## config.mk

```make
export PLATFORM = ihp-sg13g2
export DESIGN_NAME = key_conditioner
export DESIGN_NICKNAME = d
export VERILOG_FILES = /design/src/rtl/key_conditioner.sv
export SDC_FILE = /design/constraint.sdc
export NUM_CORES = 1
export LEC_CHECK = 0
export ABC_AREA = 1
export BUFFER_PORTS_ARGS = -buffer_cell sg13g2_buf_4
export CORE_MARGIN = 20
export CORE_UTILIZATION = 35
export DETAILED_ROUTE_END_ITERATION = 6
export HOLD_SLACK_MARGIN = 0.15
export PLACE_DENSITY = 0.56
export SLEW_MARGIN = 20
export SYNTH_ARGS = -nofsm -noshare
export SYNTH_HDL_FRONTEND = slang
export SYNTH_SLANG_ARGS = --single-unit
```

## constraint.sdc

```tcl
create_clock -name clk -period 1.75 [get_ports clk]
set_clock_uncertainty 0.05 [all_clocks]
set_input_delay 0.175 -clock clk [delete_from_list [all_inputs] [get_ports clk]]
set_output_delay 0.175 -clock clk [all_outputs]
set_load 0.05 [all_outputs]
```

## src/rtl/key_conditioner.sv

```systemverilog
// key_conditioner: synchronises and debounces keys/switches, turns key presses into
// one-deep buffered single-cycle commands, and decodes the algorithm switches.
module key_conditioner #(
    parameter int DEBOUNCE_CYCLES = 1000000,
    parameter int ISSUE_GAP       = 2
) (
    input  logic       clk,
    input  logic       reset,
    input  logic [2:0] key_n,
    input  logic [3:0] sw,
    input  logic       busy,
    output logic       return_pulse,
    output logic       zoom_in_pulse,
    output logic       zoom_out_pulse,
    output logic       cmd_pending,
    output logic [1:0] algorithm_select,
    output logic       multiple_switches_error,
    output logic       no_switch_selected_error
);
    localparam int CW = $clog2(DEBOUNCE_CYCLES);
    localparam int HW = ISSUE_GAP > 0 ? $clog2(ISSUE_GAP + 1) : 1;
    localparam logic [CW-1:0] CMAX = CW'(DEBOUNCE_CYCLES - 1);
    // bits [2:0] are the active-low keys (released = 1), bits [6:3] the switches
    localparam logic [6:0] RST = 7'b0000111;

    typedef enum logic [1:0] {S_NONE, S_RET, S_ZI, S_ZO} slot_t;

    logic [6:0]    s1, s2, st;
    logic [CW-1:0] cnt [7];
    logic [2:0]    key_prev, ev;
    logic [2:0]    pc;
    logic [HW-1:0] hold;
    logic          issue, sw_err;
    slot_t         slot;

    always_ff @(posedge clk) begin
        if (reset) begin
            s1 <= RST;
            s2 <= RST;
        end else begin
            s1 <= {sw, key_n};
            s2 <= s1;
        end
    end

    always_ff @(posedge clk) begin
        for (int k = 0; k < 7; k++) begin
            if (reset) begin
                cnt[k] <= '0;
                st[k]  <= RST[k];
            end else if (s2[k] == st[k]) begin
                cnt[k] <= '0;
            end else if (cnt[k] == CMAX) begin
                cnt[k] <= '0;
                st[k]  <= ~st[k];
            end else begin
                cnt[k] <= cnt[k] + 1'b1;
            end
        end
    end

    always_ff @(posedge clk) key_prev <= reset ? 3'b111 : st[2:0];

    always_comb begin
        ev     = key_prev & ~st[2:0];
        pc     = 3'(st[3]) + 3'(st[4]) + 3'(st[5]) + 3'(st[6]);
        sw_err = multiple_switches_error | no_switch_selected_error;
        issue  = slot != S_NONE && !busy && hold == '0;
    end

    // A full slot ignores new events; switch errors gate zoom commands only.
    always_ff @(posedge clk) begin
        if (reset) begin
            slot           <= S_NONE;
            hold           <= '0;
            return_pulse   <= 1'b0;
            zoom_in_pulse  <= 1'b0;
            zoom_out_pulse <= 1'b0;
        end else begin
            return_pulse   <= issue && slot == S_RET;
            zoom_in_pulse  <= issue && slot == S_ZI;
            zoom_out_pulse <= issue && slot == S_ZO;
            if (issue) begin
                slot <= S_NONE;
                hold <= HW'(ISSUE_GAP);
            end else begin
                if (hold != '0) hold <= hold - 1'b1;
                if (slot == S_NONE)
                    slot <= ev[0] ? S_RET : sw_err ? S_NONE : ev[1] ? S_ZI : ev[2] ? S_ZO : S_NONE;
            end
        end
    end

    assign cmd_pending = slot != S_NONE;

    always_ff @(posedge clk) begin
        if (reset) begin
            algorithm_select         <= 2'b00;
            multiple_switches_error  <= 1'b0;
            no_switch_selected_error <= 1'b1;
        end else begin
            algorithm_select         <= st[3] ? 2'd0 : st[4] ? 2'd1 : st[5] ? 2'd2 : st[6] ? 2'd3 : 2'd0;
            multiple_switches_error  <= pc > 3'd1;
            no_switch_selected_error <= pc == 3'd0;
        end
    end
endmodule
```

==> impl_metrics.yaml, run 1 <==
clocking:
  clk_latency_ns: 0.37
  htree_levels: 5
  path_clk_slew_ns: 0.03
  cts_tree: "built"
  clock_sinks: 175
  root_buffer: "buf_8"
  cts_buffer_depth: 3
  cts_made_buffers: 49
die:
  die_h_um: 242
  core_area_um2: 39600
  dieArea_um2: 58600
  io_pins: 18
  fp.dieW_um: 242
  fp-row-count: 52
  start_util_pct: 36.1
  taps: 0
timing:
  setup_viol: 0
  maxSlewViolCount: 0
  worstMarginPinSlew_ns: 0.279
  slew_headroom_pct: 88.9
  post-route-min-period_ns: 1.67
  period_share_pct: 95.4
  hold_viol: 0
  drv_fanout: 1
  timing.fmax_mhz: 599
  rsz0062_at_grt: "yes"
route:
  drtIter0Drc: 182
  drt.antenna.violating_nets: 0
  route.metal3.wl_um: 7940
  metal4_length_um: 42
  detail_route.wl_per_cell_um: 15.6
  route.vias.total: 5702
  viasPerCell: 4.79
  firstDrtPassIters: 4
  drt-total-wl_um: 18600
  top_layer_used: "Metal4"
  drc: 0
  wl_metal2_um: 10600
grt:
  antenna_found_initial: 0
  gr-total-overflow: 0
  grt_max_degree: 17
  grt_first_pass_wirelength_um: 31600
  groute.usage.overall_pct: 4.41
  grt_pass1_vias: 5942
final_layout:
  drive_gt1_share_pct: 11.9
  diodes: 0
  mostFrequentLayoutCell: "tiehi"
  syn_to_final_growth_pct: 26.4
  fin_nets: 1188
  mostFrequentLayoutCells: "tiehi, dfrbpq_1, nor2_1"
  stdcell_count: 1191
run_status:
  violations: "fanout limit"
  status: "complete, but fails checks"
worst_setup_path:
  path_buf_inv: 0
  crit_chain: "nand2_2 > nor3_2 > nand4_1 > nor3_2 > nand3_1 > nor3_2 > nand3_1 > nor3_2 > nand2_2 > nand2b_1 > nor2b_2"
  r2r-start: "cnt[3][0]"
  crit_arrival_ns: 1.87
  cp-start-kind: "flop"
  worstSetupPathType: "reg2reg"
  crit_path_top_delay_cell: "dfrbpq_2"
  cp-end-kind: "flop"
  slowest_delay_ns: 0.19
  r2r_slack_ns: 0.08
  r2r_end: "cnt[3][19]"
  crit_family: "simple AND/OR/NAND/NOR gates"
  worstPathRequired_ns: 1.95
  crit_top_cell: "nor3_2"
  worst-path-max-fanout: 4
  worstRegToRegCells: 11
power:
  leakagePower_nw: 1430
  power_density_nw_per_um2: 528
  total_power_mw: 9.54
  irDropWorstVdd_uv: 9760
synth:
  synth_top_cell_area_share_pct: 60.0
  ys_seq_elements: 175
  seq_area_frac_synth_pct: 60.0
  postSynthAreaPerCell_um2: 16.5
  yosys_warnings: 1
  synthTopCellsByArea: "dfrbpq_1, nor2_1, nor3_1"
  syn_area_um2: 14300
  ys.flop_type: "dfrbpq_1"
  yosys.area.top_type: "dfrbpq_1"
  ys_types: 26
  postSynthCellCount: 864
flow_run:
  cap_violations: 0
placed_design:
  io_buffer_count: 17
  dpl.cell_count: 1096
  place.gp.congestion: 0.469
  post-dp-hpwl_um: 13700
min_path:
  hold_start: "s1[5]"
  holdPathEnd: "s2[5]"
  worstHoldPathCells: 1
  hold_class: "reg2reg"
-- area by class of cell --
class | instances | area, um2
multi-input combinational | 548 | 4960
fill | 2350 | 21600
tie | 175 | 1270
timing repair buffer | 100 | 960
clock inverter | 15 | 81.6
sequential | 175 | 8580
inverter | 129 | 704
clock buffer | 49 | 1500
-- state kept, by name (all words and copies together), names as in the netlist --
register	flops
s1	7
cnt	140
key_prev	3
zoom_out_pulse	1
slot	2
s2	7
multiple_switches_error	1
zoom_in_pulse	1
no_switch_selected_error	1
hold	2
st	7
return_pulse	1
algorithm_select	2
-- synthesized netlist by cell type, drive strengths merged (9+ instances only) --
master  number
a21oi       19
nor2b       28
dfrbpq     175
buf         11
nand2       73
inv        129
nand4       13
nor2       176
o21ai       24
and2         9
nor4        13
nand2b      13
nor3       142
nand3       29
-- stage by stage --
stage | instance area [um2] | util (%) | TNS, ns | hold WS (ns) | setup slack, ns
after floorplan | 15600 | - | 0 | 0.196 | 0.145
after global placement | 16100 | 40.7 | 0 | 0.200 | 0.0741
after detailed placement | 16100 | 40.7 | 0 | 0.200 | 0.0431
after CTS | 17900 | 45.1 | 0 | 0.209 | 0.0308
after global routing | 18100 | 45.6 | -0.0879 | 0.215 | -0.0442
final | 18100 | 45.6 | 0 | 0.205 | 0.0812
-- worst reg2reg max path, stage by stage, from the launching register on --
cell	delay, ns
dfrbpq_2	0.19
nand2_2	0.06
nor3_2	0.10
nand4_1	0.18
nor3_2	0.14
nand3_1	0.13
nor3_2	0.12
nand3_1	0.17
nor3_2	0.19
nand2_2	0.08
nand2b_1	0.04
nor2b_2	0.09
-- metal layers --
layer   track usage [%]  vias to the layer above
Metal1                -                     3403
Metal2             10.7                     2285
Metal3             7.30                       14
Metal4                0                        0
Metal5                0                        -
-- repair_timing --
item	in CTS	in global routing
setup buffers	0	21
endpoints found under the setup margin	0	18
resized for setup	0	15
hold buffers	10	0
hold endpoints to repair	20	0
-- worst max path at each step --
stage / start / end / slack (ns) / depth (start not counted)
6_report: cnt[3][0] / cnt[3][19] / 0.08 / 11
5_1_grt: cnt[3][0] / cnt[3][19] / -0.04 / 11
4_1_cts: cnt[4][0] / cnt[4][19] / 0.03 / 15
3_3_place_gp: cnt[4][0] / cnt[4][19] / 0.07 / 15
3_5_place_dp: cnt[4][0] / cnt[4][19] / 0.04 / 15
2_1_floorplan: cnt[2][0] / cnt[2][18] / 0.15 / 11
-- power breakdown --
| part | switching (mW) | total (mW) | internal [mW] |
|---|---|---|---|
| clock | 1.28 | 4.01 | 2.74 |
| combinational | 0.0786 | 0.117 | 0.0387 |
| sequential | 0.00579 | 5.41 | 5.40 |
| total | 1.36 | 9.54 | 8.18 |
-- cell families after synthesis --
| logic type | synth area share (%) |
|---|---|
| other cells | 0.0508 |
| compound gates | 2.82 |
| xor+xnor | 0.102 |
| simple gates | 31.6 |
| flops | 60.0 |
| buf+inv | 5.47 |
No activity file was read; power rests on OpenSTA's default activity.
==> inputs of run 2 (changes only) <==
--- a/config.mk
+++ b/config.mk
@@ -11,7 +11,6 @@
 export CORE_UTILIZATION = 35
 export DETAILED_ROUTE_END_ITERATION = 6
 export HOLD_SLACK_MARGIN = 0.15
-export PLACE_DENSITY = 0.56
 export SLEW_MARGIN = 20
 export SYNTH_ARGS = -nofsm -noshare
 export SYNTH_HDL_FRONTEND = slang
==> run 2 against run 1 <==
Compared with the run above: the run still ends with fanout limit unresolved; count of clock-buffer cells in the layout is the same; sequential share of layout area about the same; highest routed layer unchanged; worst setup slack worse by 0.047 ns; core utilization is 0.078 points higher.
==> impl_metrics.yaml, run 2 (synthesis gave the netlist of run 1 again) <==
final_layout:
  mostFrequentLayoutCell: "tiehi"
  largest_reg_flops: 140
  fin_nets: 1190
  largest_register: "cnt"
  mostFrequentLayoutCells: "tiehi, nor2_1, dfrbpq_1"
  design_area_um2: 18100
  diodes: 0
  syn_to_final_growth_pct: 26.6
  drive_gt1_share_pct: 13.1
worst_setup_path:
  worstPathRequired_ns: 1.95
  slowest_delay_ns: 0.19
  crit_family: "simple AND/OR/NAND/NOR gates"
  cp-end-kind: "flop"
  crit_chain: "nand2_2 > nor2b_2 > nand2_2 > nor2b_2 > nand3_1 > nor2b_2 > nand2_2 > nor2b_2 > nand4_1 > nor2b_2 > nand3_1 > buf_2 > nor2_2 > nand2_2 > nand2_1 > nor2_1"
  crit_top_cell: "nor2b_2"
  worst-path-max-fanout: 4
  cp-start-kind: "flop"
  path_buf_inv: 1
  crit_path_top_delay_cell: "dfrbpq_2"
  crit_arrival_ns: 1.92
  worstSetupPathType: "reg2reg"
grt:
  grt_max_degree: 17
  grt_pass1_vias: 5813
  groute.usage.overall_pct: 4.38
  antenna_found_initial: 0
  gr-total-overflow: 0
  grt_first_pass_wirelength_um: 31500
placed_design:
  pre_cts_ws_ns: 0.0296
  place.gp.congestion: 0.463
  post-dp-hpwl_um: 13700
  placed_cell_area_um2: 16100
  io_buffer_count: 17
timing:
  timing.fmax_mhz: 583
  drv_fanout: 1
  setup_viol: 0
  rsz0062_at_grt: "yes"
  post-route-min-period_ns: 1.72
  period_share_pct: 98.0
  slew_headroom_pct: 87.6
  hold_viol: 0
  fin_ws_ns: 0.0344
  maxSlewViolCount: 0
  worstMarginPinSlew_ns: 0.311
die:
  core_area_um2: 39600
  io_pins: 18
  dieArea_um2: 58600
  taps: 0
  die_h_um: 242
  fp-row-count: 52
  start_util_pct: 36.1
  fp.dieW_um: 242
power:
  irDropWorstVdd_uv: 9200
  power_density_nw_per_um2: 527
  leakagePower_nw: 1430
clocking:
  root_buffer: "buf_8"
  cts_tree: "built"
  cts_buffer_depth: 3
  clock_sinks: 175
  path_clk_slew_ns: 0.03
  htree_levels: 5
  clk_latency_ns: 0.37
  cts_made_buffers: 49
run_status:
  violations: "fanout limit"
  status: "complete, but fails checks"
route:
  drc: 0
  drtIter0Drc: 248
  detail_route.wl_per_cell_um: 16.0
  viasPerCell: 4.89
  drt.antenna.violating_nets: 0
  drt-total-wl_um: 19000
  route.vias.total: 5834
  firstDrtPassIters: 5
min_path:
  hold_class: "reg2reg"
flow_run:
  cap_violations: 0
## run 2: cell count changes in the layout (fill, tap and decap cells not counted)
cell / change
buf_1: -8
buf_2: +10
buf_8: -1
dfrbpq_1: -5
dfrbpq_2: +5
dlygate4sd3_1: +1
nand2_1: -2
nand2_2: +2
nor2_1: +1
nor2_2: -1
nor3_1: +1
nor3_2: -1
## run 2: repair_timing
action | 4_1_cts | 5_1_grt
setup buffers | 0 | 29
hold buffers | 11 | 0
gates resized for setup | 0 | 21
hold endpoints to repair | 23 | 0
setup endpoints to repair | 0 | 20
## run 2: metal layers
metal,routed length [um],GRT usage [%]
Metal5,0,0
Metal2,10900,10.9
Metal4,320,0
Metal3,7840,7.04
## run 2: per-stage QoR
step                TNS [ns]  power, mW  hold slack [ns]  utilization (%)  std cells
floorplan                  0       5.52            0.196                -       1038
global placement           0       5.55            0.200             40.5       1089
detailed placement         0       5.55            0.200             40.5       1089
CTS                        0       9.61            0.211             45.0       1164
global route          -0.592       9.81            0.219             45.7       1193
finish                     0       9.54            0.206             45.7       1193
## run 2: where the power goes
part	internal [mW]	total (mW)	switching [mW]
clock network	2.74	4.01	1.27
logic	0.0391	0.118	0.0785
registers	5.40	5.41	0.00609
## run 2: worst paths after layout
kind / from / end / slack [ns] / cells past startpoint
worst max register to register: cnt[4][0] / cnt[4][19] / 0.03 / 16
worst min register to register: s1[6] / s2[6] / 0.21 / 1
worst min-delay path: s1[6] / s2[6] / 0.21 / 1
worst max-delay path: cnt[4][0] / cnt[4][19] / 0.03 / 16
## run 2: cell type report
type | count | area [um2]
clock buffer | 49 | 1500
clock inverter | 15 | 81.6
sequential | 175 | 8590
timing repair buffer | 102 | 985
multi-input combinational | 548 | 4960
tie | 175 | 1270
fill | 2358 | 21500
inverter | 129 | 704
## run 2: worst reg2reg max path, stage by stage, from the launching register on
cell	delay [ns]
dfrbpq_2	0.19
nand2_2	0.06
nor2b_2	0.08
nand2_2	0.07
nor2b_2	0.08
nand3_1	0.12
nor2b_2	0.09
nand2_2	0.07
nor2b_2	0.08
nand4_1	0.15
nor2b_2	0.08
nand3_1	0.11
buf_2	0.13
nor2_2	0.11
nand2_2	0.07
nand2_1	0.04
nor2_1	0.03
==> inputs of run 3 (changes only) <==
--- a/config.mk
+++ b/config.mk
@@ -7,8 +7,11 @@
 export LEC_CHECK = 0
 export ABC_AREA = 1
 export BUFFER_PORTS_ARGS = -buffer_cell sg13g2_buf_4
+export CAP_MARGIN = 25
+export CORE_ASPECT_RATIO = 0.6
 export CORE_MARGIN = 20
 export CORE_UTILIZATION = 35
+export CTS_CLUSTER_SIZE = 6
 export DETAILED_ROUTE_END_ITERATION = 6
 export HOLD_SLACK_MARGIN = 0.15
 export SLEW_MARGIN = 20
==> run 3 against run 2 <==
Compared with the run above: the run still ends with fanout limit unresolved; sequential cell count unchanged; critical path depth is 2 higher; final cell count grew 1.1%; die area grew 0.90%; register-to-register slack worse by 0.02 ns; wire length increased by 6.6%; core utilization increased by 0.51 points; non-clock buffer count grew 13; cell area up 0.56%; critical endpoint is now cnt[6][13]; largest cell class unchanged; largest power group unchanged.
==> impl_metrics.yaml, run 3 (synthesis gave the netlist of run 1 again) <==
run_status:
  status: "complete, but fails checks"
  violations: "fanout limit"
worst_setup_path:
  worstPathRequired_ns: 1.94
  cp-end-kind: "flop"
  r2r_end: "cnt[6][13]"
  cp-endpoint: "cnt[6][13]"
  crit_start: "cnt[6][1]"
  crit_arrival_ns: 1.92
  worst-path-max-fanout: 4
  worstSetupPathType: "reg2reg"
  r2r-start: "cnt[6][1]"
  worstRegToRegCells: 18
  cp-start-kind: "flop"
  r2r_slack_ns: 0.01
route:
  route.vias.total: 5933
  metal4_length_um: 68
  route.metal3.wl_um: 9690
  firstDrtPassIters: 4
  drt.antenna.violating_nets: 0
  drtIter0Drc: 235
  detail_route.wl_per_cell_um: 16.8
  drt-total-wl_um: 20300
  viasPerCell: 4.92
  drc: 0
  wl_metal2_um: 10500
placed_design:
  post-dp-hpwl_um: 14600
  dpl.cell_count: 1096
  place.gp.congestion: 0.457
  io_buffer_count: 17
power:
  p_switching_mw: 1.38
  leakagePower_nw: 1410
  intPower_mw: 8.17
  power_frac_seq_pct: 56.6
  p_clk_share_pct: 42.2
  switching_share_pct: 14.4
  irDropWorstVdd_uv: 15300
  power_density_nw_per_um2: 525
  pwr-share-comb_pct: 1.2
die:
  taps: 0
  fp.dieW_um: 301
  die_h_um: 197
  dieArea_um2: 59100
  start_util_pct: 36.3
  io_pins: 18
  core_area_um2: 39400
  fp-row-count: 40
timing:
  drv_fanout: 1
  period_share_pct: 99.2
  holdWs_ns: 0.208
  hold_viol: 0
  maxSlewViolCount: 0
  slew_headroom_pct: 88.0
  rsz0062_at_grt: "yes"
  post-route-min-period_ns: 1.74
  fin_tns_setup_ns: 0
  setup_viol: 0
  worstMarginPinSlew_ns: 0.301
  timing.fmax_mhz: 576
final_layout:
  multiInputGateArea_um2: 4970
  drive_gt1_share_pct: 12.5
  mostFrequentLayoutCell: "tiehi"
  largest_register: "cnt"
  largest_reg_flops: 140
  seq_area_um2: 8580
  fin_nets: 1203
  stdcell_count: 1206
  n_fill_cell: 2343
  syn_to_final_growth_pct: 27.3
  diodes: 0
  mostFrequentLayoutCells: "tiehi, nor2_1, dfrbpq_1"
grt:
  grt_first_pass_wirelength_um: 33200
  use_metal2_pct: 9.79
  grt_pass1_vias: 6168
  gr-total-overflow: 0
  groute.usage.overall_pct: 4.55
  antenna_found_initial: 0
  grt_max_degree: 17
  grt_use_metal4_pct: 0
  gr-usage-metal3_pct: 8.51
  busiest_layer: "Metal2"
min_path:
  hold_class: "reg2reg"
flow_run:
  cap_violations: 0
clocking:
  htree_levels: 5
  clk_latency_ns: 0.37
  root_buffer: "buf_8"
  cts_made_buffers: 49
  cts_tree: "built"
  path_clk_slew_ns: 0.03
  cts_buffer_depth: 3
  clock_sinks: 175
-- run 3: changes by cell type in the layout (fill, tap and decap cells not counted), moves of 3 or more --
cell	delta
buf_1	+15
buf_2	-4
dfrbpq_2	-5
buf_4	+3
dfrbpq_1	+5
-- run 3: metrics by stage --
step           utilization (%)  worst slack (ns)  cell area [um2]  power, mW
2_1_floorplan                -             0.145            15600       5.52
3_3_place_gp              40.9             0.107            16100       5.55
3_5_place_dp              40.9            0.0500            16100       5.55
4_1_cts                   45.3            0.0446            17900       9.63
5_1_grt                   46.2            -0.115            18200       9.83
6_report                  46.2            0.0137            18200       9.56
-- run 3: power by group through the flow --
stage | combinational [mW] | sequential (mW) | clock (mW)
6_report | 0.117 | 5.41 | 4.03
5_1_grt | 0.137 | 5.40 | 4.29
4_1_cts | 0.114 | 5.40 | 4.11
3_5_place_dp | 0.0992 | 5.45 | 0
2_1_floorplan | 0.0708 | 5.45 | 0
3_3_place_gp | 0.0980 | 5.45 | 0
-- run 3: timing repair --
action,in CTS,in global routing
endpoints found under the hold margin,21,0
gates resized for setup,0,17
setup buffers,0,36
hold buffers,10,0
endpoints found under the setup margin,0,22
-- run 3: worst min-delay path by stage --
stage,from,to,slack [ns],cells after the start
2_1_floorplan,cnt[4][0],cnt[4][0],0.20,1
3_3_place_gp,s1[5],s2[5],0.20,1
3_5_place_dp,s1[4],s2[4],0.20,1
4_1_cts,s1[4],s2[4],0.21,1
5_1_grt,s1[5],s2[5],0.22,1
6_report,s1[5],s2[5],0.21,1
-- run 3: area by class of cell --
type / count / share of cell area, %
Clock inverter: 15 / 0.449
Multi-Input combinational cell: 548 / 27.3
Inverter: 129 / 3.87
Clock buffer: 49 / 8.27
Timing Repair Buffer: 115 / 5.96
Sequential cell: 175 / 47.2
Tie cell: 175 / 6.98
-- run 3: critical path: stages, from the launching register on --
cell,delay [ns]
dfrbpq_1,0.19
nand2_2,0.07
nor2b_2,0.08
nand2_2,0.07
nor2b_2,0.10
nand2_2,0.08
nor2b_2,0.09
nand2_2,0.08
nor3_2,0.11
nand4_1,0.10
buf_2,0.12
buf_1,0.07
buf_1,0.07
buf_1,0.06
buf_1,0.06
buf_1,0.06
inv_1,0.04
nor2_1,0.04
nor3_1,0.07
-- run 3: layer usage --
layer | vias up | share of wire [%]
Metal5 | - | 0
Metal4 | 0 | 0.34
Metal3 | 27 | 48
Metal2 | 2468 | 52
Metal1 | 3438 | -
